$ cat src/rtl/vga_cfg_sequencer_pkg.sv
// Shared definitions for the VGA config sequencer: FSM encoding, default
// parameter values and the default boot table.
package vga_cfg_sequencer_pkg;

  typedef enum logic [2:0] {
    ST_IDLE         = 3'd0,
    ST_BOOT         = 3'd1,
    ST_READY        = 3'd2,
    ST_HOST_WAIT_VS = 3'd3,
    ST_HOST_ISSUE   = 3'd4,
    ST_ERROR        = 3'd5
  } state_t;

  localparam int unsigned CFG_WIDTH_DEF    = 4;
  localparam int unsigned BOOT_ENTRIES_DEF = 8;
  localparam int unsigned TIMEOUT_DEF      = 64;

  // Boot data per table position; the address of entry i is simply i.
  function automatic logic [7:0] boot_data(input int unsigned idx);
    logic [7:0] d;
    case (idx)
      32'd0:   d = 8'h03;
      32'd1:   d = 8'h09;
      32'd2:   d = 8'h01;
      32'd3:   d = 8'h0C;
      32'd4:   d = 8'h05;
      32'd5:   d = 8'h0A;
      32'd6:   d = 8'h07;
      32'd7:   d = 8'h0E;
      default: d = 8'h00;
    endcase
    return d;
  endfunction

endpackage

$ cat src/rtl/vga_cfg_sequencer_rom.sv
// Combinational boot-table lookup: table index -> {config addr, config data}.
module vga_cfg_sequencer_rom
  import vga_cfg_sequencer_pkg::*;
#(
  parameter int unsigned CONFIG_WIDTH = CFG_WIDTH_DEF,
  parameter int unsigned IDX_W        = 3
) (
  input  logic [IDX_W-1:0]        idx_i,
  output logic [CONFIG_WIDTH-1:0] addr_o,
  output logic [CONFIG_WIDTH-1:0] data_o
);

  // Address equals the table position; data comes from the shared table.
  always_comb begin
    addr_o = CONFIG_WIDTH'(idx_i);
    data_o = CONFIG_WIDTH'(boot_data(32'(idx_i)));
  end

endmodule

$ cat src/rtl/vga_cfg_sequencer.sv
// Owns the VGA controller config port: replays the boot table on start, then
// forwards single host writes, optionally deferred to the VSync onset.
//
//  state           | meaning
//  ----------------+--------------------------------------------------------
//  ST_IDLE         | after reset, waits for start
//  ST_BOOT         | streaming boot table entries to the controller
//  ST_READY        | boot done, accepting one host write
//  ST_HOST_WAIT_VS | host write held until VSync turns active
//  ST_HOST_ISSUE   | presenting the held host write to the controller
//  ST_ERROR        | handshake timed out, waits for start
module vga_cfg_sequencer
  import vga_cfg_sequencer_pkg::*;
#(
  parameter int unsigned CONFIG_WIDTH = CFG_WIDTH_DEF,
  parameter int unsigned BOOT_ENTRIES = BOOT_ENTRIES_DEF,
  parameter int unsigned TIMEOUT      = TIMEOUT_DEF,
  parameter bit          SYNC_HOST    = 1'b1,
  parameter bit          VS_ACTIVE    = 1'b0
) (
  input  logic                    clk_i,
  input  logic                    rst_ni,
  input  logic                    start_i,
  input  logic                    h_valid_i,
  input  logic [CONFIG_WIDTH-1:0] h_addr_i,
  input  logic [CONFIG_WIDTH-1:0] h_data_i,
  output logic                    h_rdy_o,
  input  logic                    vsync_i,
  output logic                    c_valid_o,
  output logic [CONFIG_WIDTH-1:0] c_addr_o,
  output logic [CONFIG_WIDTH-1:0] c_data_o,
  input  logic                    c_rdy_i,
  output logic                    busy_o,
  output logic                    done_o,
  output logic                    err_o
);

  localparam int unsigned IDX_W = (BOOT_ENTRIES > 1) ? $clog2(BOOT_ENTRIES) : 1;
  localparam int unsigned TMR_W = $clog2(TIMEOUT);
  localparam logic [IDX_W-1:0] LAST_IDX = IDX_W'(BOOT_ENTRIES - 1);
  localparam logic [TMR_W-1:0] TMR_LAST = TMR_W'(TIMEOUT - 1);

  state_t                  state_q, state_d;
  logic [IDX_W-1:0]        idx_q, idx_d;
  logic [TMR_W-1:0]        timer_q, timer_d;
  logic [CONFIG_WIDTH-1:0] hold_addr_q, hold_addr_d;
  logic [CONFIG_WIDTH-1:0] hold_data_q, hold_data_d;
  logic                    vs_q;
  logic                    c_valid_q, c_valid_d;
  logic [CONFIG_WIDTH-1:0] c_addr_q, c_addr_d;
  logic [CONFIG_WIDTH-1:0] c_data_q, c_data_d;
  logic                    busy_q, busy_d;
  logic                    done_q, done_d;
  logic                    err_q, err_d;

  logic [IDX_W-1:0]        rom_idx;
  logic [CONFIG_WIDTH-1:0] rom_addr;
  logic [CONFIG_WIDTH-1:0] rom_data;

  logic xfer;
  logic stall;
  logic timed_out;
  logic vs_rise;

  vga_cfg_sequencer_rom #(
    .CONFIG_WIDTH (CONFIG_WIDTH),
    .IDX_W        (IDX_W)
  ) u_rom (
    .idx_i  (rom_idx),
    .addr_o (rom_addr),
    .data_o (rom_data)
  );

  assign xfer      = c_valid_q & c_rdy_i;
  assign stall     = c_valid_q & ~c_rdy_i;
  assign timed_out = stall && (timer_q == TMR_LAST);
  // Only a transition into the active level counts, never a level already held.
  assign vs_rise   = (vsync_i == VS_ACTIVE) && (vs_q != VS_ACTIVE);

  // Next-state, next-output and datapath selection for the sequencer.
  always_comb begin
    state_d     = state_q;
    idx_d       = idx_q;
    hold_addr_d = hold_addr_q;
    hold_data_d = hold_data_q;
    c_valid_d   = c_valid_q;
    c_addr_d    = c_addr_q;
    c_data_d    = c_data_q;
    busy_d      = busy_q;
    done_d      = done_q;
    err_d       = err_q;
    rom_idx     = '0;

    case (state_q)
      ST_IDLE, ST_ERROR: begin
        if (start_i) begin
          state_d   = ST_BOOT;
          idx_d     = '0;
          busy_d    = 1'b1;
          done_d    = 1'b0;
          err_d     = 1'b0;
          c_valid_d = 1'b1;
          c_addr_d  = rom_addr;
          c_data_d  = rom_data;
        end
      end

      ST_BOOT: begin
        if (xfer) begin
          if (idx_q == LAST_IDX) begin
            state_d   = ST_READY;
            c_valid_d = 1'b0;
            busy_d    = 1'b0;
            done_d    = 1'b1;
          end else begin
            idx_d     = idx_q + 1'b1;
            rom_idx   = idx_q + 1'b1;
            c_addr_d  = rom_addr;
            c_data_d  = rom_data;
          end
        end else if (timed_out) begin
          state_d   = ST_ERROR;
          c_valid_d = 1'b0;
          busy_d    = 1'b0;
          err_d     = 1'b1;
        end
      end

      ST_READY: begin
        if (start_i) begin
          state_d   = ST_BOOT;
          idx_d     = '0;
          busy_d    = 1'b1;
          done_d    = 1'b0;
          c_valid_d = 1'b1;
          c_addr_d  = rom_addr;
          c_data_d  = rom_data;
        end else if (h_valid_i) begin
          hold_addr_d = h_addr_i;
          hold_data_d = h_data_i;
          if (SYNC_HOST) begin
            state_d = ST_HOST_WAIT_VS;
          end else begin
            state_d   = ST_HOST_ISSUE;
            c_valid_d = 1'b1;
            c_addr_d  = h_addr_i;
            c_data_d  = h_data_i;
          end
        end
      end

      ST_HOST_WAIT_VS: begin
        if (vs_rise) begin
          state_d   = ST_HOST_ISSUE;
          c_valid_d = 1'b1;
          c_addr_d  = hold_addr_q;
          c_data_d  = hold_data_q;
        end
      end

      ST_HOST_ISSUE: begin
        if (xfer) begin
          state_d   = ST_READY;
          c_valid_d = 1'b0;
        end else if (timed_out) begin
          state_d   = ST_ERROR;
          c_valid_d = 1'b0;
          err_d     = 1'b1;
        end
      end

      default: begin
        state_d   = ST_IDLE;
        c_valid_d = 1'b0;
        busy_d    = 1'b0;
      end
    endcase

    // Timer measures one uninterrupted stall; any progress restarts it.
    if (xfer || (state_d != state_q)) begin
      timer_d = '0;
    end else if (stall) begin
      timer_d = timer_q + 1'b1;
    end else begin
      timer_d = timer_q;
    end
  end

  // State, counters, hold registers and registered outputs.
  always_ff @(posedge clk_i or negedge rst_ni) begin
    if (!rst_ni) begin
      state_q     <= ST_IDLE;
      idx_q       <= '0;
      timer_q     <= '0;
      hold_addr_q <= '0;
      hold_data_q <= '0;
      vs_q        <= 1'b0;
      c_valid_q   <= 1'b0;
      c_addr_q    <= '0;
      c_data_q    <= '0;
      busy_q      <= 1'b0;
      done_q      <= 1'b0;
      err_q       <= 1'b0;
    end else begin
      state_q     <= state_d;
      idx_q       <= idx_d;
      timer_q     <= timer_d;
      hold_addr_q <= hold_addr_d;
      hold_data_q <= hold_data_d;
      vs_q        <= vsync_i;
      c_valid_q   <= c_valid_d;
      c_addr_q    <= c_addr_d;
      c_data_q    <= c_data_d;
      busy_q      <= busy_d;
      done_q      <= done_d;
      err_q       <= err_d;
    end
  end

  // A start pulse in READY takes priority, so the host is not told it was accepted.
  assign h_rdy_o   = (state_q == ST_READY) & ~start_i;
  assign c_valid_o = c_valid_q;
  assign c_addr_o  = c_addr_q;
  assign c_data_o  = c_data_q;
  assign busy_o    = busy_q;
  assign done_o    = done_q;
  assign err_o     = err_q;

endmodule

$ cat config.mk
export PLATFORM = ihp-sg13g2
export DESIGN_NAME = vga_cfg_sequencer
export DESIGN_NICKNAME = d
export VERILOG_FILES = /design/src/rtl/vga_cfg_sequencer_pkg.sv /design/src/rtl/vga_cfg_sequencer_rom.sv /design/src/rtl/vga_cfg_sequencer.sv
export SDC_FILE = /design/constraint.sdc
export NUM_CORES = 1
export LEC_CHECK = 0
export BUFFER_PORTS_ARGS = -buffer_cell sg13g2_buf_2
export CAP_MARGIN = 0
export CELL_PAD_IN_SITES_DETAIL_PLACEMENT = 1
export CELL_PAD_IN_SITES_GLOBAL_PLACEMENT = 1
export CORE_UTILIZATION = 49
export DETAILED_ROUTE_END_ITERATION = 10
export GPL_TIMING_DRIVEN = 0
export PLACE_DENSITY_LB_ADDON = 0.1
export SYNTH_ARGS = -nofsm -noshare
export SYNTH_HDL_FRONTEND = slang
export SYNTH_SLANG_ARGS = --single-unit
$ cat constraint.sdc
create_clock -name clk_i -period 2.7 [get_ports clk_i]
set_clock_uncertainty 0.15 [all_clocks]
set_input_delay 0.54 -clock clk_i [delete_from_list [all_inputs] [get_ports clk_i]]
set_output_delay 0.54 -clock clk_i [all_outputs]
set_load 0.01 [all_outputs]
$ cat ihp-sg13g2_excerpts/config.mk
# Excerpt of ihp-sg13g2/config.mk
# The design's config.mk overrides what is set with ?=.
export DONT_USE_CELLS += \
sg13g2_lgcp_1 \
sg13g2_sighold \
sg13g2_slgcp_1 \
sg13g2_dfrbp_2
export CORE_MARGIN ?= 17.5
export PLACE_DENSITY ?= 0.65
export MIN_ROUTING_LAYER    ?= Metal2
export MAX_ROUTING_LAYER    ?= Metal5
$ cat ihp-sg13g2_excerpts/tech.lef
# Excerpt of ihp-sg13g2/lef/sg13g2_tech.lef
LAYER Metal2
  TYPE ROUTING ;
  DIRECTION VERTICAL ;
  PITCH 0.48 ;
  WIDTH 0.20 ;
END Metal2
LAYER Metal3
  TYPE ROUTING ;
  DIRECTION HORIZONTAL ;
  PITCH 0.42 ;
  WIDTH 0.20 ;
END Metal3
LAYER Metal4
  TYPE ROUTING ;
  DIRECTION VERTICAL ;
  PITCH 0.48 ;
  WIDTH 0.20 ;
END Metal4
LAYER Metal5
  TYPE ROUTING ;
  DIRECTION HORIZONTAL ;
  PITCH 0.42 ;
  WIDTH 0.20 ;
END Metal5
# Excerpt of ihp-sg13g2/lef/sg13g2_stdcell.lef
SITE CoreSite
  CLASS CORE ;
  SIZE 0.48 BY 3.78 ;
END CoreSite
$ cat ihp-sg13g2_excerpts/setRC.tcl
# Excerpt of ihp-sg13g2/setRC.tcl
# Resistance in kohm and capacitance in pF, per um of wire. Final timing uses extracted values instead.
set_layer_rc -layer Metal2 -resistance 2.53519E-03 -capacitance 1.69121E-04
set_layer_rc -layer Metal3 -resistance 1.54329E-03 -capacitance 1.82832E-04
set_layer_rc -layer Metal4 -resistance 6.31424E-04 -capacitance 1.66454E-04
set_layer_rc -layer Metal5 -resistance 6.84051E-04 -capacitance 8.57431E-05
set_wire_rc -signal -resistance 2.07259E-03 -capacitance 1.73072E-04
set_wire_rc -clock -resistance 2.48603E-03 -capacitance 1.44812E-04
$ cat ihp-sg13g2_excerpts/cells.lib
/* Parts of the Liberty data used for synthesis and timing (excerpt, values as in the source). It
   holds, for a selection of cell families, the type with the most instances after synthesis of run
   1. Some cells of the worst setup path after layout of run 1 are included. Delay tables are given
   for some arcs of that path, cut to the rows and columns near its slews and loads. Of an arc's
   conditions, only those that set its delay on the path are kept. Other cells, attributes and
   tables are omitted. */
/* ihp-sg13g2/lib/sg13g2_stdcell_typ_1p20V_25C.lib */
library (sg13g2_stdcell_typ_1p20V_25C) {
  delay_model : table_lookup;
  capacitive_load_unit (1,pf);
  leakage_power_unit : "1pW";
  time_unit : "1ns";
  voltage_unit : "1V";
  nom_temperature : 25;
  nom_voltage : 1.2;
  operating_conditions (sg13g2_stdcell_typ_1p20V_25C) {
    process : 1;
    temperature : 25;
    voltage : 1.2;
  }
  lu_table_template (TIMING_DELAY_7x7ds1) {
    variable_1 : input_net_transition;
    variable_2 : total_output_net_capacitance;
  }
  cell (sg13g2_a221oi_1) {
    area : 14.5152;
    pin (Y) {
      direction : "output";
      function : "!((A1*A2)+(B1*B2)+C1)";
      max_capacitance : 0.3;
      timing () {
        related_pin : "B1";
        timing_sense : negative_unate;
        timing_type : combinational;
        when : "(A1 * !A2 * B2 * !C1)";
        cell_fall (TIMING_DELAY_7x7ds1) {
          index_1 ("0.0186, 0.0966, 0.174");
          index_2 ("0.001, 0.0234");
          values ( \
            "0.0456987, 0.140543", \
            "0.0772352, 0.182867", \
            "0.0973099, 0.22022" \
          );
        }
      }
    }
    pin (A1) {
      direction : "input";
      capacitance : 0.00296655;
    }
    pin (A2) {
      direction : "input";
      capacitance : 0.00300247;
    }
    pin (B1) {
      direction : "input";
      capacitance : 0.00292453;
    }
    pin (B2) {
      direction : "input";
      capacitance : 0.00302059;
    }
    pin (C1) {
      direction : "input";
      capacitance : 0.0028559;
    }
  }
  cell (sg13g2_buf_4) {
    area : 14.5152;
    pin (X) {
      direction : "output";
      function : "A";
      max_capacitance : 1.2;
      timing () {
        related_pin : "A";
        timing_sense : positive_unate;
        timing_type : combinational;
        cell_fall (TIMING_DELAY_7x7ds1) {
          index_1 ("0.0186, 0.0966, 0.174");
          index_2 ("0.001, 0.0936");
          values ( \
            "0.0624446, 0.126646", \
            "0.0998451, 0.165055", \
            "0.124525, 0.191821" \
          );
        }
      }
    }
    pin (A) {
      direction : "input";
      capacitance : 0.00370215;
    }
  }
  cell (sg13g2_dfrbpq_1) {
    area : 48.9888;
    cell_leakage_power : 510.516;
    pin (Q) {
      direction : "output";
      function : "IQ";
      max_capacitance : 0.3;
    }
    pin (CLK) {
      direction : "input";
      capacitance : 0.00276968;
    }
    pin (D) {
      direction : "input";
      capacitance : 0.00141962;
    }
    pin (RESET_B) {
      direction : "input";
      capacitance : 0.00508666;
    }
    ff (IQ,IQN) {
      clear : "RESET_B'";
      clocked_on : "CLK";
      next_state : "D";
    }
  }
  cell (sg13g2_mux2_1) {
    area : 18.144;
    cell_leakage_power : 246.339;
    pin (X) {
      direction : "output";
      function : "(!S*A0)+(S*A1)";
      max_capacitance : 0.3;
    }
    pin (A0) {
      direction : "input";
      capacitance : 0.00278055;
    }
    pin (A1) {
      direction : "input";
      capacitance : 0.00288461;
    }
    pin (S) {
      direction : "input";
      capacitance : 0.00505031;
    }
  }
  cell (sg13g2_nand3b_1) {
    area : 12.7008;
    pin (Y) {
      direction : "output";
      function : "!(!A_N*B*C)";
      max_capacitance : 0.3;
      timing () {
        related_pin : "C";
        timing_sense : negative_unate;
        timing_type : combinational;
        cell_fall (TIMING_DELAY_7x7ds1) {
          index_1 ("0.0186, 0.0966");
          index_2 ("0.001, 0.0234, 0.039");
          values ( \
            "0.0602347, 0.196311, 0.289526", \
            "0.0852217, 0.226951, 0.320666" \
          );
        }
      }
    }
    pin (A_N) {
      direction : "input";
      capacitance : 0.00222256;
    }
    pin (B) {
      direction : "input";
      capacitance : 0.00297309;
    }
    pin (C) {
      direction : "input";
      capacitance : 0.00298984;
    }
  }
  cell (sg13g2_nor2_2) {
    area : 10.8864;
    pin (Y) {
      direction : "output";
      function : "!(A+B)";
      max_capacitance : 0.3;
      timing () {
        related_pin : "A";
        timing_sense : negative_unate;
        timing_type : combinational;
        cell_rise (TIMING_DELAY_7x7ds1) {
          index_1 ("0.0966, 0.174, 0.3294, 0.6408");
          index_2 ("0.0234, 0.039, 0.0648");
          values ( \
            "0.136898, 0.183051, 0.258155", \
            "0.16073, 0.209575, 0.286174", \
            "0.198483, 0.254663, 0.338018", \
            "0.253653, 0.325128, 0.424193" \
          );
        }
      }
    }
    pin (A) {
      direction : "input";
      capacitance : 0.00580332;
    }
    pin (B) {
      direction : "input";
      capacitance : 0.00560432;
    }
  }
  cell (sg13g2_o21ai_1) {
    area : 9.072;
    cell_leakage_power : 126.64;
    pin (Y) {
      direction : "output";
      function : "!((A1+A2)*B1)";
      max_capacitance : 0.3;
    }
    pin (A1) {
      direction : "input";
      capacitance : 0.00337155;
    }
    pin (A2) {
      direction : "input";
      capacitance : 0.0033406;
    }
    pin (B1) {
      direction : "input";
      capacitance : 0.00320963;
    }
  }
}
Cells and area after synthesis of run 1, for the excerpt's cell types

Instances and area:

| cell type        | number | area (um^2) |
|---|---|---|
| dfrbpq_1         | 33     | 1616.6 |
| o21ai_1          | 18     | 163.3 |
| mux2_1           | 17     | 308.4 |
| nand3b_1         | 5      | 63.5 |
| a221oi_1         | 2      | 29.0 |
| buf_4            | 1      | 14.5 |
| nor2_2           | 1      | 10.9 |
| other types (21) | 114    | 1075.8 |
| total            | 191    | 3282.1 |

Worst setup path after layout of run 1, arc by arc

Extracted parasitics: loads include the wires, and delays are computed at the effective capacitance, not at the whole load.

Path type: input port to flip-flop
Input arrival: 0.5400 ns

Arc by arc:

| cell type | arc     | edge in and out | input wire delay (ns) | slew at the input (ns) | fanout | load capacitance (pF) | cell delay (ns) | arrival at the output (ns) |
|---|---|---|---|---|---|---|---|---|
| buf_2     | A -> X  | rise -> rise    | 0.0000                | 0.0001                 | 7      | 0.0308                | 0.0925          | 0.6326 |
| nand3b_1  | C -> Y  | rise -> fall    | 0.0002                | 0.0714                 | 5      | 0.0292                | 0.2517          | 0.8845 |
| nor2_2    | A -> Y  | fall -> rise    | 0.0003                | 0.2622                 | 6      | 0.0273                | 0.1954          | 1.0802 |
| a221oi_1  | B1 -> Y | rise -> fall    | 0.0003                | 0.1511                 | 1      | 0.0055                | 0.1150          | 1.1954 |
| buf_4     | A -> X  | fall -> fall    | 0.0000                | 0.0933                 | 2      | 0.0143                | 0.1076          | 1.3030 |
| buf_1     | A -> X  | fall -> fall    | 0.0001                | 0.0279                 | 8      | 0.0572                | 0.1870          | 1.4902 |
| mux2_1    | S -> X  | fall -> rise    | 0.0006                | 0.1807                 | 1      | 0.0047                | 0.1823          | 1.6730 |

Data arrival time: 1.6731 ns
Required time: 2.6484 ns
Setup slack: 0.9754 ns

==> impl_metrics.env, run 1 <==
export IMPL_outcome="complete, no violations"
export IMPL_slew_violations=0
export IMPL_arrival_ns=1.67
export IMPL_period_needed_ns=1.725
export IMPL_worstHoldStart="err_o$_DFFE_PN0P_"
export IMPL_vias=1525
export IMPL_cts_htree_levels=3
export IMPL_cts_reportedPaths_clkPinSlew_ns=0.04
export IMPL_cts_setup_buffers=0
export IMPL_period_share=0.6388
export IMPL_n_tap_cell=0
export IMPL_grt_ovfl_total=0
export IMPL_first_iter_violations=114
export IMPL_post_cts_resized=0
export IMPL_clock_fmax_ghz=0.5798
export IMPL_track_usage=0.07362
export IMPL_p_total_mw=1.510
export IMPL_netlist_area_sq_um=3282
export IMPL_cts_tree="done"
export IMPL_finalHoldViolations=0
export IMPL_clk_latency_ns=0.22
export IMPL_wire_per_inst_um=27.93
export IMPL_yosys_warnings=1
export IMPL_rsz0062_at_grt="no"
export IMPL_fin_ws_ns=0.9754
export IMPL_critPathTopFamily="simple AND/OR/NAND/NOR gates"
export IMPL_gp_congestion=0.4904
export IMPL_placed_cells=228
export IMPL_routed_wl_um=6814
export IMPL_tightest_slew_ns=0.3155
export IMPL_hold_buffers=0
export IMPL_design_area_sq_um=3767
export IMPL_wl_metal3_um=2905
export IMPL_yosysMostFrequentCell="dfrbpq_1"
export IMPL_dp_slack_ns=0.7640
export IMPL_yosysTopAreaCellShare=0.4926
export IMPL_cap_violations=0
export IMPL_maxSlewHeadroom=0.8742
export IMPL_crit_path_end_kind="flip-flop"
export IMPL_cpPeakStageDelay_ns=0.25
export IMPL_reg2reg_from="state_q[2]$_DFF_PN0_"
export IMPL_min_to="err_o$_DFFE_PN0P_"
export IMPL_ys_ff_latch=33
export IMPL_grt_pass1_vias=1682
export IMPL_syn2layout_area_growth_pct=14.76
export IMPL_core_area_sq_um=6439
export IMPL_layout_cells_non_filler=244
export IMPL_grt_pass1_wl_um=10910
export IMPL_vias_per_cell=6.250
export IMPL_netlist_instances=191
export IMPL_ff2ff_setup_slack_ns=1.00
export IMPL_crit_buf_inv=3
export IMPL_drv_fanout=0
export IMPL_dp_hpwl_um=5372
export IMPL_setup_viol=0
export IMPL_wl_metal2_um=3755
export IMPL_whs_path_depth=2
export IMPL_ir_worst_vdd_mv=2.859
export IMPL_required_ns=2.65
export IMPL_p_per_area_nw_per_um2=400.9
export IMPL_path_class="input pin to flip-flop"
export IMPL_timing_rr_end="c_addr_o[3]$_DFFE_PN0P_"
export IMPL_ant_nets=0
export IMPL_antenna_found_initial=0
export IMPL_clock_path_buffers=2
export IMPL_num_io_pins=27
export IMPL_holdWs_ns=0.1671
export IMPL_worstPathCellList="buf_2 -> nand3b_1 -> nor2_2 -> a221oi_1 -> buf_4 -> buf_1 -> mux2_1"
export IMPL_crit_path_top_delay_cell="nand3b_1"
export IMPL_critPathMaxFanout=8
export IMPL_fin_tns_setup_ns=0
export IMPL_startpoint_type="input pin"
export IMPL_fillers=447
export IMPL_dr_wl_metal4_um=153
export IMPL_first_pass_iters=4
export IMPL_n_antenna_cell=0
export IMPL_avgSynthCellArea_sq_um=17.18
export IMPL_drive_above_1_share=0.1721
export IMPL_grt_max_degree=9
export IMPL_cts_root_buf="buf_4"
export IMPL_yosysUniqueCellTypes=28
export IMPL_fin_nets=253
export IMPL_route_detailed_drc=0
export IMPL_yosys_top_cells_area="dfrbpq_1, mux2_1, o21ai_1"
export IMPL_syn_num_nets=205
export IMPL_cts_sink_count=33
export IMPL_ys_top_cells_by_count="dfrbpq_1, o21ai_1, mux2_1, nor3_1, inv_1"
export IMPL_placed_area_sq_um=3598
export IMPL_seq_area_frac_synth=0.4926
export IMPL_placement_io_buffers=26
export IMPL_p_leak_nw=158.8
export IMPL_yosys_area_top_type="dfrbpq_1"
export IMPL_die_w_um=116.8
export IMPL_cts_made_buffers=9
export IMPL_hp_class="flip-flop to flip-flop"
export IMPL_worst_r2r_cell_count=8
export IMPL_die_h_um=116.8
export IMPL_fp_dieArea_sq_um=13650
export IMPL_std_cell_rows=21
export IMPL_synth_ff_type="dfrbpq_1"
export IMPL_final_util=0.5850
export IMPL_start_util=0.5097
## registers in the layout, summed over array words and instances, names as in the netlist
name         cells
timer_q          6
vs_q             1
c_data_o         4
done_o           1
hold_data_q      4
c_valid_o        1
c_addr_o         4
busy_o           1
err_o            1
hold_addr_q      4
state_q          3
idx_q            3
## kinds of logic after synthesis
kind of cell           Yosys count  share of synthesized area
flip-flops                      33                     0.4926
AO/OA/AOI/OAI                   41                     0.1271
multiplexers                    17                    0.09398
XOR/XNOR                         8                    0.03538
buffers and inverters           19                    0.04312
AND/OR/NAND/NOR                 73                     0.2079
## worst max path at each step
stage	startpoint	to	cells after the start
after floorplan	start_i	h_rdy_o	2
after global placement	c_rdy_i	c_addr_o[0]$_DFFE_PN0P_	6
after detailed placement	c_rdy_i	c_addr_o[3]$_DFFE_PN0P_	7
after CTS	start_i	h_rdy_o	4
after global routing	state_q[2]$_DFF_PN0_	c_data_o[2]$_DFFE_PN0P_	8
final	c_rdy_i	c_addr_o[3]$_DFFE_PN0P_	7
## layer usage
metal   track usage  vias to the layer above  part of all wire
Metal1            -                      798                 -
Metal2       0.1989                      698              0.55
Metal3       0.1078                       29              0.43
Metal4            0                        0             0.022
Metal5            0                        -                 0
## power breakdown
group	internal, mW	switching (mW)
clock network	0.130	0.123
logic	0.187	0.205
registers	0.804	0.0615
## cell usage in the layout, fill, tap and decap left out, drive strengths merged
cell type	Yosys	layout
buf	6	52
dfrbpq	33	33
inv	13	20
o21ai	18	18
mux2	17	17
nor3	16	16
nand2	11	11
nand2b	9	9
a21oi	9	9
a21o	7	7
nor2	7	7
and2	6	6
nand3b	5	5
nand4	5	5
nor2b	5	5
a22oi	5	5
xor2	4	4
xnor2	4	4
or2	3	3
nand3	3	3
or3	3	3
a221oi	2	2
## worst min-delay path: stages, from the launching register on
cell,delay (ns)
dfrbpq_1,0.19
o21ai_1,0.05
o21ai_1,0.05
## final cells by class
type                    instances  area (sq um)  area share
plain buffers                   6         70.76     0.01879
flip-flops and latches         33          1617      0.4292
inverters                      13         70.76     0.01879
repair buffers                 37         315.7     0.08382
multi-input cells             139          1524      0.4046
clock buffers                   9         130.6     0.03468
clock inverters                 7         38.10     0.01012
Power figures use the tool's default switching activity.
==> run 2: changes to the inputs <==
- ABC_AREA: default -> 1
- CORE_UTILIZATION: 49 -> 40
- clock period: 2.7 -> 1.5 ns (I/O delays scaled with it)
==> impl_metrics.env, run 2 <==
export IMPL_syn_num_nets=213
export IMPL_outcome="complete, no violations"
export IMPL_largest_register_ffs=6
export IMPL_synth_ff_type="dfrbpq_1"
export IMPL_yosysTopAreaCellShare=0.5165
export IMPL_yosysMostFrequentCell="dfrbpq_1"
export IMPL_seqPwrFrac=0.519
export IMPL_routed_wl_um=6430
export IMPL_design_area_sq_um=3741
export IMPL_p_leak_nw=235.4
export IMPL_critPathTopFamily="simple AND/OR/NAND/NOR gates"
export IMPL_vias=1522
export IMPL_grt_max_degree=9
export IMPL_rsz0062_at_grt="yes"
export IMPL_start_util=0.4098
export IMPL_wire_per_inst_um=24.54
export IMPL_reg2reg_from="c_valid_o$_DFFE_PN0P_"
export IMPL_antenna_found_initial=0
export IMPL_cts_root_buf="buf_4"
export IMPL_crit_path_top_delay_cell="dfrbpq_1"
export IMPL_vias_per_cell=5.809
export IMPL_path_class="flip-flop to flip-flop"
export IMPL_yosys_warnings=1
export IMPL_cts_made_buffers=9
export IMPL_worst_r2r_cell_count=6
export IMPL_clockPowerShare=0.154
export IMPL_critPathMaxFanout=6
export IMPL_track_usage=0.06108
export IMPL_ys_top_cells_by_count="dfrbpq_1, nand2_1, inv_1, o21ai_1, nor2_1"
export IMPL_yosysUniqueCellTypes=24
export IMPL_cpPeakStageDelay_ns=0.24
export IMPL_ff2ff_setup_slack_ns=0.09
export IMPL_die_h_um=123.5
export IMPL_layout_cells_non_filler=262
export IMPL_gp_congestion=0.4624
export IMPL_first_iter_violations=69
export IMPL_dp_hpwl_um=4898
export IMPL_yosys_top_cells_area="dfrbpq_1, nand2_1, o21ai_1"
export IMPL_cts_htree_levels=3
export IMPL_crit_buf_inv=0
export IMPL_crit_path_end="timer_q[1]$_DFFE_PN0P_"
export IMPL_power_frac_comb=0.327
export IMPL_worstPathCellList="nand2b_2 -> nor3_1 -> nand3_1 -> nand4_1 -> nand2_2 -> nor3_1"
export IMPL_p_per_area_nw_per_um2=813.1
export IMPL_grt_ovfl_total=0
export IMPL_n_antenna_cell=0
export IMPL_std_cell_rows=23
export IMPL_period_share=0.9367
export IMPL_path_depth=6
export IMPL_avgSynthCellArea_sq_um=15.73
export IMPL_tightest_slew_ns=0.2678
export IMPL_p_total_mw=3.042
export IMPL_clock_fmax_ghz=0.7117
export IMPL_core_area_sq_um=7637
export IMPL_ir_worst_vdd_mv=5.064
export IMPL_fillers=542
export IMPL_finalHoldViolations=0
export IMPL_switchingPower_mw=0.9251
export IMPL_switching_share=0.3041
export IMPL_netlist_area_sq_um=3130
export IMPL_slew_violations=0
export IMPL_arrival_ns=1.34
export IMPL_crit_path_end_kind="flip-flop"
export IMPL_seq_area_frac_synth=0.5165
export IMPL_clk_latency_ns=0.23
export IMPL_period_needed_ns=1.405
export IMPL_required_ns=1.44
export IMPL_maxSlewHeadroom=0.8932
export IMPL_timing_rr_end="timer_q[1]$_DFFE_PN0P_"
export IMPL_yosys_area_top_type="dfrbpq_1"
export IMPL_placed_area_sq_um=3417
export IMPL_startpoint="c_valid_o$_DFFE_PN0P_"
export IMPL_drive_above_1_share=0.2595
export IMPL_first_pass_iters=4
export IMPL_cts_reportedPaths_clkPinSlew_ns=0.05
export IMPL_hp_class="input pin to flip-flop"
export IMPL_top_register="timer_q"
export IMPL_cts_tree="done"
export IMPL_cpMostUsedCell="nor3_1"
export IMPL_placed_cells=232
export IMPL_startpoint_type="flip-flop"
export IMPL_ys_ff_latch=33
export IMPL_ant_nets=0
export IMPL_cap_violations=0
export IMPL_fin_tns_setup_ns=0
export IMPL_num_io_pins=27
export IMPL_route_detailed_drc=0
export IMPL_setup_viol=0
export IMPL_grt_pass1_vias=1633
export IMPL_netlist_instances=199
export IMPL_clock_path_buffers=2
export IMPL_drv_fanout=0
export IMPL_cts_sink_count=33
export IMPL_mostFrequentLayoutCells="dfrbpq_1, inv_1, buf_2, nand2_1, o21ai_1"
export IMPL_grt_pass1_wl_um=10260
export IMPL_fp_dieArea_sq_um=15240
export IMPL_syn2layout_area_growth_pct=19.54
export IMPL_p_int_mw=2.117
export IMPL_final_common_cell="dfrbpq_1"
export IMPL_die_w_um=123.5
export IMPL_fin_nets=271
export IMPL_placement_io_buffers=26
export IMPL_n_tap_cell=0
-- run 2: area by class of cell --
cell class | instances | area (sq um) | area share
clock inverters | 7 | 38.10 | 0.01018
inverters | 26 | 148.8 | 0.03977
flip-flops and latches | 33 | 1622 | 0.4336
multi-input cells | 139 | 1386 | 0.3705
clock buffers | 9 | 130.6 | 0.03492
repair buffers | 47 | 406.4 | 0.1086
plain buffers | 1 | 9.072 | 0.002425
-- run 2: stage by stage --
stage               worst slack (ns)  hold WS, ns    util
floorplan                     0.1808       0.1224       -
finish                       0.09488       0.1104  0.4899
CTS                         0.004722     0.007299  0.4721
global placement             -0.1178       0.1272  0.4407
global route               -0.008929      0.08895  0.4899
detailed placement           -0.1852       0.1321  0.4474
-- run 2: cells by family after synthesis --
| logic type | share of synthesized area |
|---|---|
| AND/OR/NAND/NOR | 0.2562 |
| multiplexers | 0.04638 |
| flip-flops | 0.5165 |
| AO/OA/AOI/OAI | 0.1037 |
| XOR/XNOR | 0.02783 |
| buffers and inverters | 0.04928 |
-- run 2: worst min-delay path by stage --
stage / start / endpoint / slack [ns] / cells after the start
after floorplan: hold_addr_q[3]$_DFFE_PN0P_ / c_addr_o[3]$_DFFE_PN0P_ / 0.12 / 2
after CTS: vsync_i / vs_q$_DFF_PN0_ / 0.007 / 1
after global routing: h_data_i[1] / hold_data_q[1]$_DFFE_PN0P_ / 0.09 / 2
final: h_addr_i[1] / hold_addr_q[1]$_DFFE_PN0P_ / 0.11 / 2
after detailed placement: c_addr_o[2]$_DFFE_PN0P_ / c_addr_o[2]$_DFFE_PN0P_ / 0.13 / 2
after global placement: c_addr_o[2]$_DFFE_PN0P_ / c_addr_o[2]$_DFFE_PN0P_ / 0.13 / 2
-- run 2: power by group through the flow --
| stage | registers [mW] | clock network (mW) | logic (mW) |
|---|---|---|---|
| after floorplan | 1.59 | 0 | 0.574 |
| after CTS | 1.58 | 0.481 | 0.908 |
| after detailed placement | 1.59 | 0 | 0.895 |
| after global placement | 1.58 | 0 | 0.855 |
| final | 1.58 | 0.468 | 0.994 |
| after global routing | 1.60 | 0.526 | 1.12 |
-- run 2: timing repair --
action	in CTS	in global routing
resized for setup	5	7
pin swaps	0	5
gates cloned	0	0
setup buffers	1	12
hold buffers	0	1
setup endpoints to repair	9	16
hold endpoints to repair	0	1
-- run 2: routing by layer --
layer / track usage / wire length [um] / share of wire
Metal2: 0.1632 / 3694 / 0.57
Metal3: 0.09068 / 2712 / 0.42
Metal4: 0 / 23 / 0.0036
Metal5: 0 / 0 / 0
==> run 3: changes to the inputs <==
- REMOVE_ABC_BUFFERS: default -> 1
- SKIP_LAST_GASP: default -> 1
==> impl_metrics.env, run 3 (synthesized netlist as in run 2, its figures left out) <==
export IMPL_cts_reportedPaths_clkPinSlew_ns=0.04
export IMPL_outcome="complete, no violations"
export IMPL_setup_viol=0
export IMPL_cts_root_buf="buf_4"
export IMPL_path_class="flip-flop to flip-flop"
export IMPL_multi_input_area_sq_um=1399
export IMPL_maxSlewHeadroom=0.8919
export IMPL_dr_wl_metal4_um=55
export IMPL_track_usage=0.05784
export IMPL_finalHoldViolations=0
export IMPL_period_needed_ns=1.425
export IMPL_p_per_area_nw_per_um2=803.4
export IMPL_clock_fmax_ghz=0.7015
export IMPL_regArea_sq_um=1622
export IMPL_die_h_um=123.5
export IMPL_grt_max_degree=9
export IMPL_p_leak_nw=235.7
export IMPL_top_layer="Metal4"
export IMPL_tightest_slew_ns=0.2711
export IMPL_crit_path_end_kind="flip-flop"
export IMPL_final_common_cell="dfrbpq_1"
export IMPL_fp_dieArea_sq_um=15240
export IMPL_fin_nets=268
export IMPL_slew_violations=0
export IMPL_mostFrequentLayoutCells="dfrbpq_1, inv_1, buf_2, nand2_1, o21ai_1"
export IMPL_cap_violations=0
export IMPL_min_to="hold_addr_q[2]$_DFFE_PN0P_"
export IMPL_first_pass_iters=4
export IMPL_wl_metal2_um=3617
export IMPL_top_register="timer_q"
export IMPL_fillers=538
export IMPL_core_area_sq_um=7637
export IMPL_clock_path_buffers=2
export IMPL_cts_made_buffers=9
export IMPL_worst_r2r_cell_count=9
export IMPL_drv_fanout=0
export IMPL_gp_congestion=0.4639
export IMPL_fin_tns_setup_ns=0
export IMPL_largest_register_ffs=6
export IMPL_wire_per_inst_um=23.63
export IMPL_cts_sink_count=33
export IMPL_dp_hpwl_um=4776
export IMPL_clk_latency_ns=0.22
export IMPL_n_antenna_cell=0
export IMPL_period_share=0.9503
export IMPL_worstHoldStart="h_addr_i[2]"
export IMPL_p_total_mw=3.003
export IMPL_start_util=0.4098
export IMPL_ir_worst_vdd_mv=8.170
export IMPL_ff2ff_setup_slack_ns=0.07
export IMPL_timing_rr_end="c_addr_o[1]$_DFFE_PN0P_"
export IMPL_wl_metal3_um=2448
export IMPL_startpoint_type="flip-flop"
export IMPL_critPathMaxFanout=8
export IMPL_ant_nets=0
export IMPL_route_detailed_drc=0
export IMPL_num_io_pins=27
export IMPL_arrival_ns=1.38
export IMPL_cts_tree="done"
export IMPL_n_tap_cell=0
export IMPL_first_iter_violations=69
export IMPL_cts_htree_levels=3
export IMPL_std_cell_rows=23
export IMPL_required_ns=1.45
export IMPL_syn2layout_area_growth_pct=19.42
export IMPL_whs_path_depth=2
export IMPL_drive_above_1_share=0.2741
export IMPL_hp_class="input pin to flip-flop"
export IMPL_grt_pass1_wl_um=9914
export IMPL_routed_wl_um=6121
export IMPL_reg2reg_from="c_valid_o$_DFFE_PN0P_"
export IMPL_antenna_found_initial=0
export IMPL_holdWs_ns=0.1251
export IMPL_grt_ovfl_total=0
export IMPL_grt_pass1_vias=1586
export IMPL_vias=1468
export IMPL_die_w_um=123.5
export IMPL_placement_io_buffers=26
export IMPL_vias_per_cell=5.668
==> run 3: changes by cell type in the layout (fill, tap and decap cells not counted), moves of 2 or more <==
cell / previous run / this run
buf_1: 18 / 16
buf_2: 28 / 26
nand2_1: 26 / 23
nand2_2: 8 / 11
==> run 3: repair_timing <==
action                     in CTS  in global routing
cloned                          0                  0
gates resized for setup         8                  9
setup endpoints to repair      11                 16
pin swaps                       2                  6
hold buffers                    0                  1
setup buffers                   1                 10
hold endpoints to repair        0                  1
==> run 3: per-layer routing <==
metal,up-vias,global-route usage
Metal5,-,0
Metal4,0,0
Metal3,11,0.08540
Metal2,658,0.1552
Metal1,799,-
==> run 3: final cells by class <==
type                    instances  area share
clock buffers                   9     0.03495
clock inverters                 7     0.01019
inverters                      26     0.04029
multi-input cells             139      0.3743
flip-flops and latches         33      0.4340
repair buffers                 45      0.1063
==> run 3: worst max path at each step <==
stage / from / to / slack [ns]
2_1_floorplan: c_rdy_i / timer_q[0]$_DFFE_PN0P_ / 0.18
3_3_place_gp: c_rdy_i / timer_q[5]$_DFFE_PN0P_ / -0.10
3_5_place_dp: state_q[0]$_DFF_PN0_ / c_addr_o[1]$_DFFE_PN0P_ / -0.16
4_1_cts: state_q[0]$_DFF_PN0_ / c_addr_o[1]$_DFFE_PN0P_ / -0.0006
5_1_grt: state_q[1]$_DFF_PN0_ / busy_o$_DFFE_PN0P_ / -0.02
6_report: c_valid_o$_DFFE_PN0P_ / c_addr_o[1]$_DFFE_PN0P_ / 0.07
==> run 3: critical path, cell delays in order, from the launching register on <==
cell      delay, ns
dfrbpq_1       0.23
nand2_2        0.08
buf_1          0.12
nand2_1        0.08
nand2_1        0.09
nor3_1         0.13
nand2_2        0.15
buf_4          0.13
a21oi_1        0.07
a21o_1         0.08
==> run 3: where the power goes <==
part / internal, mW / total, mW / switching [mW]
Combinational: 0.378 / 0.965 / 0.587
Clock: 0.234 / 0.460 / 0.226
Sequential: 1.48 / 1.58 / 0.0950
Total: 2.09 / 3.00 / 0.908
==> run 3: through the flow <==
| stage | cells | worst slack [ns] | area (sq um) | util |
|---|---|---|---|---|
| floorplan | 198 | 0.1808 | 3121 | - |
| global placement | 224 | -0.1011 | 3357 | 0.4395 |
| detailed placement | 232 | -0.1625 | 3415 | 0.4471 |
| CTS | 249 | -0.0006463 | 3616 | 0.4735 |
| global route | 259 | -0.02396 | 3738 | 0.4894 |
| finish | 259 | 0.07457 | 3738 | 0.4894 |
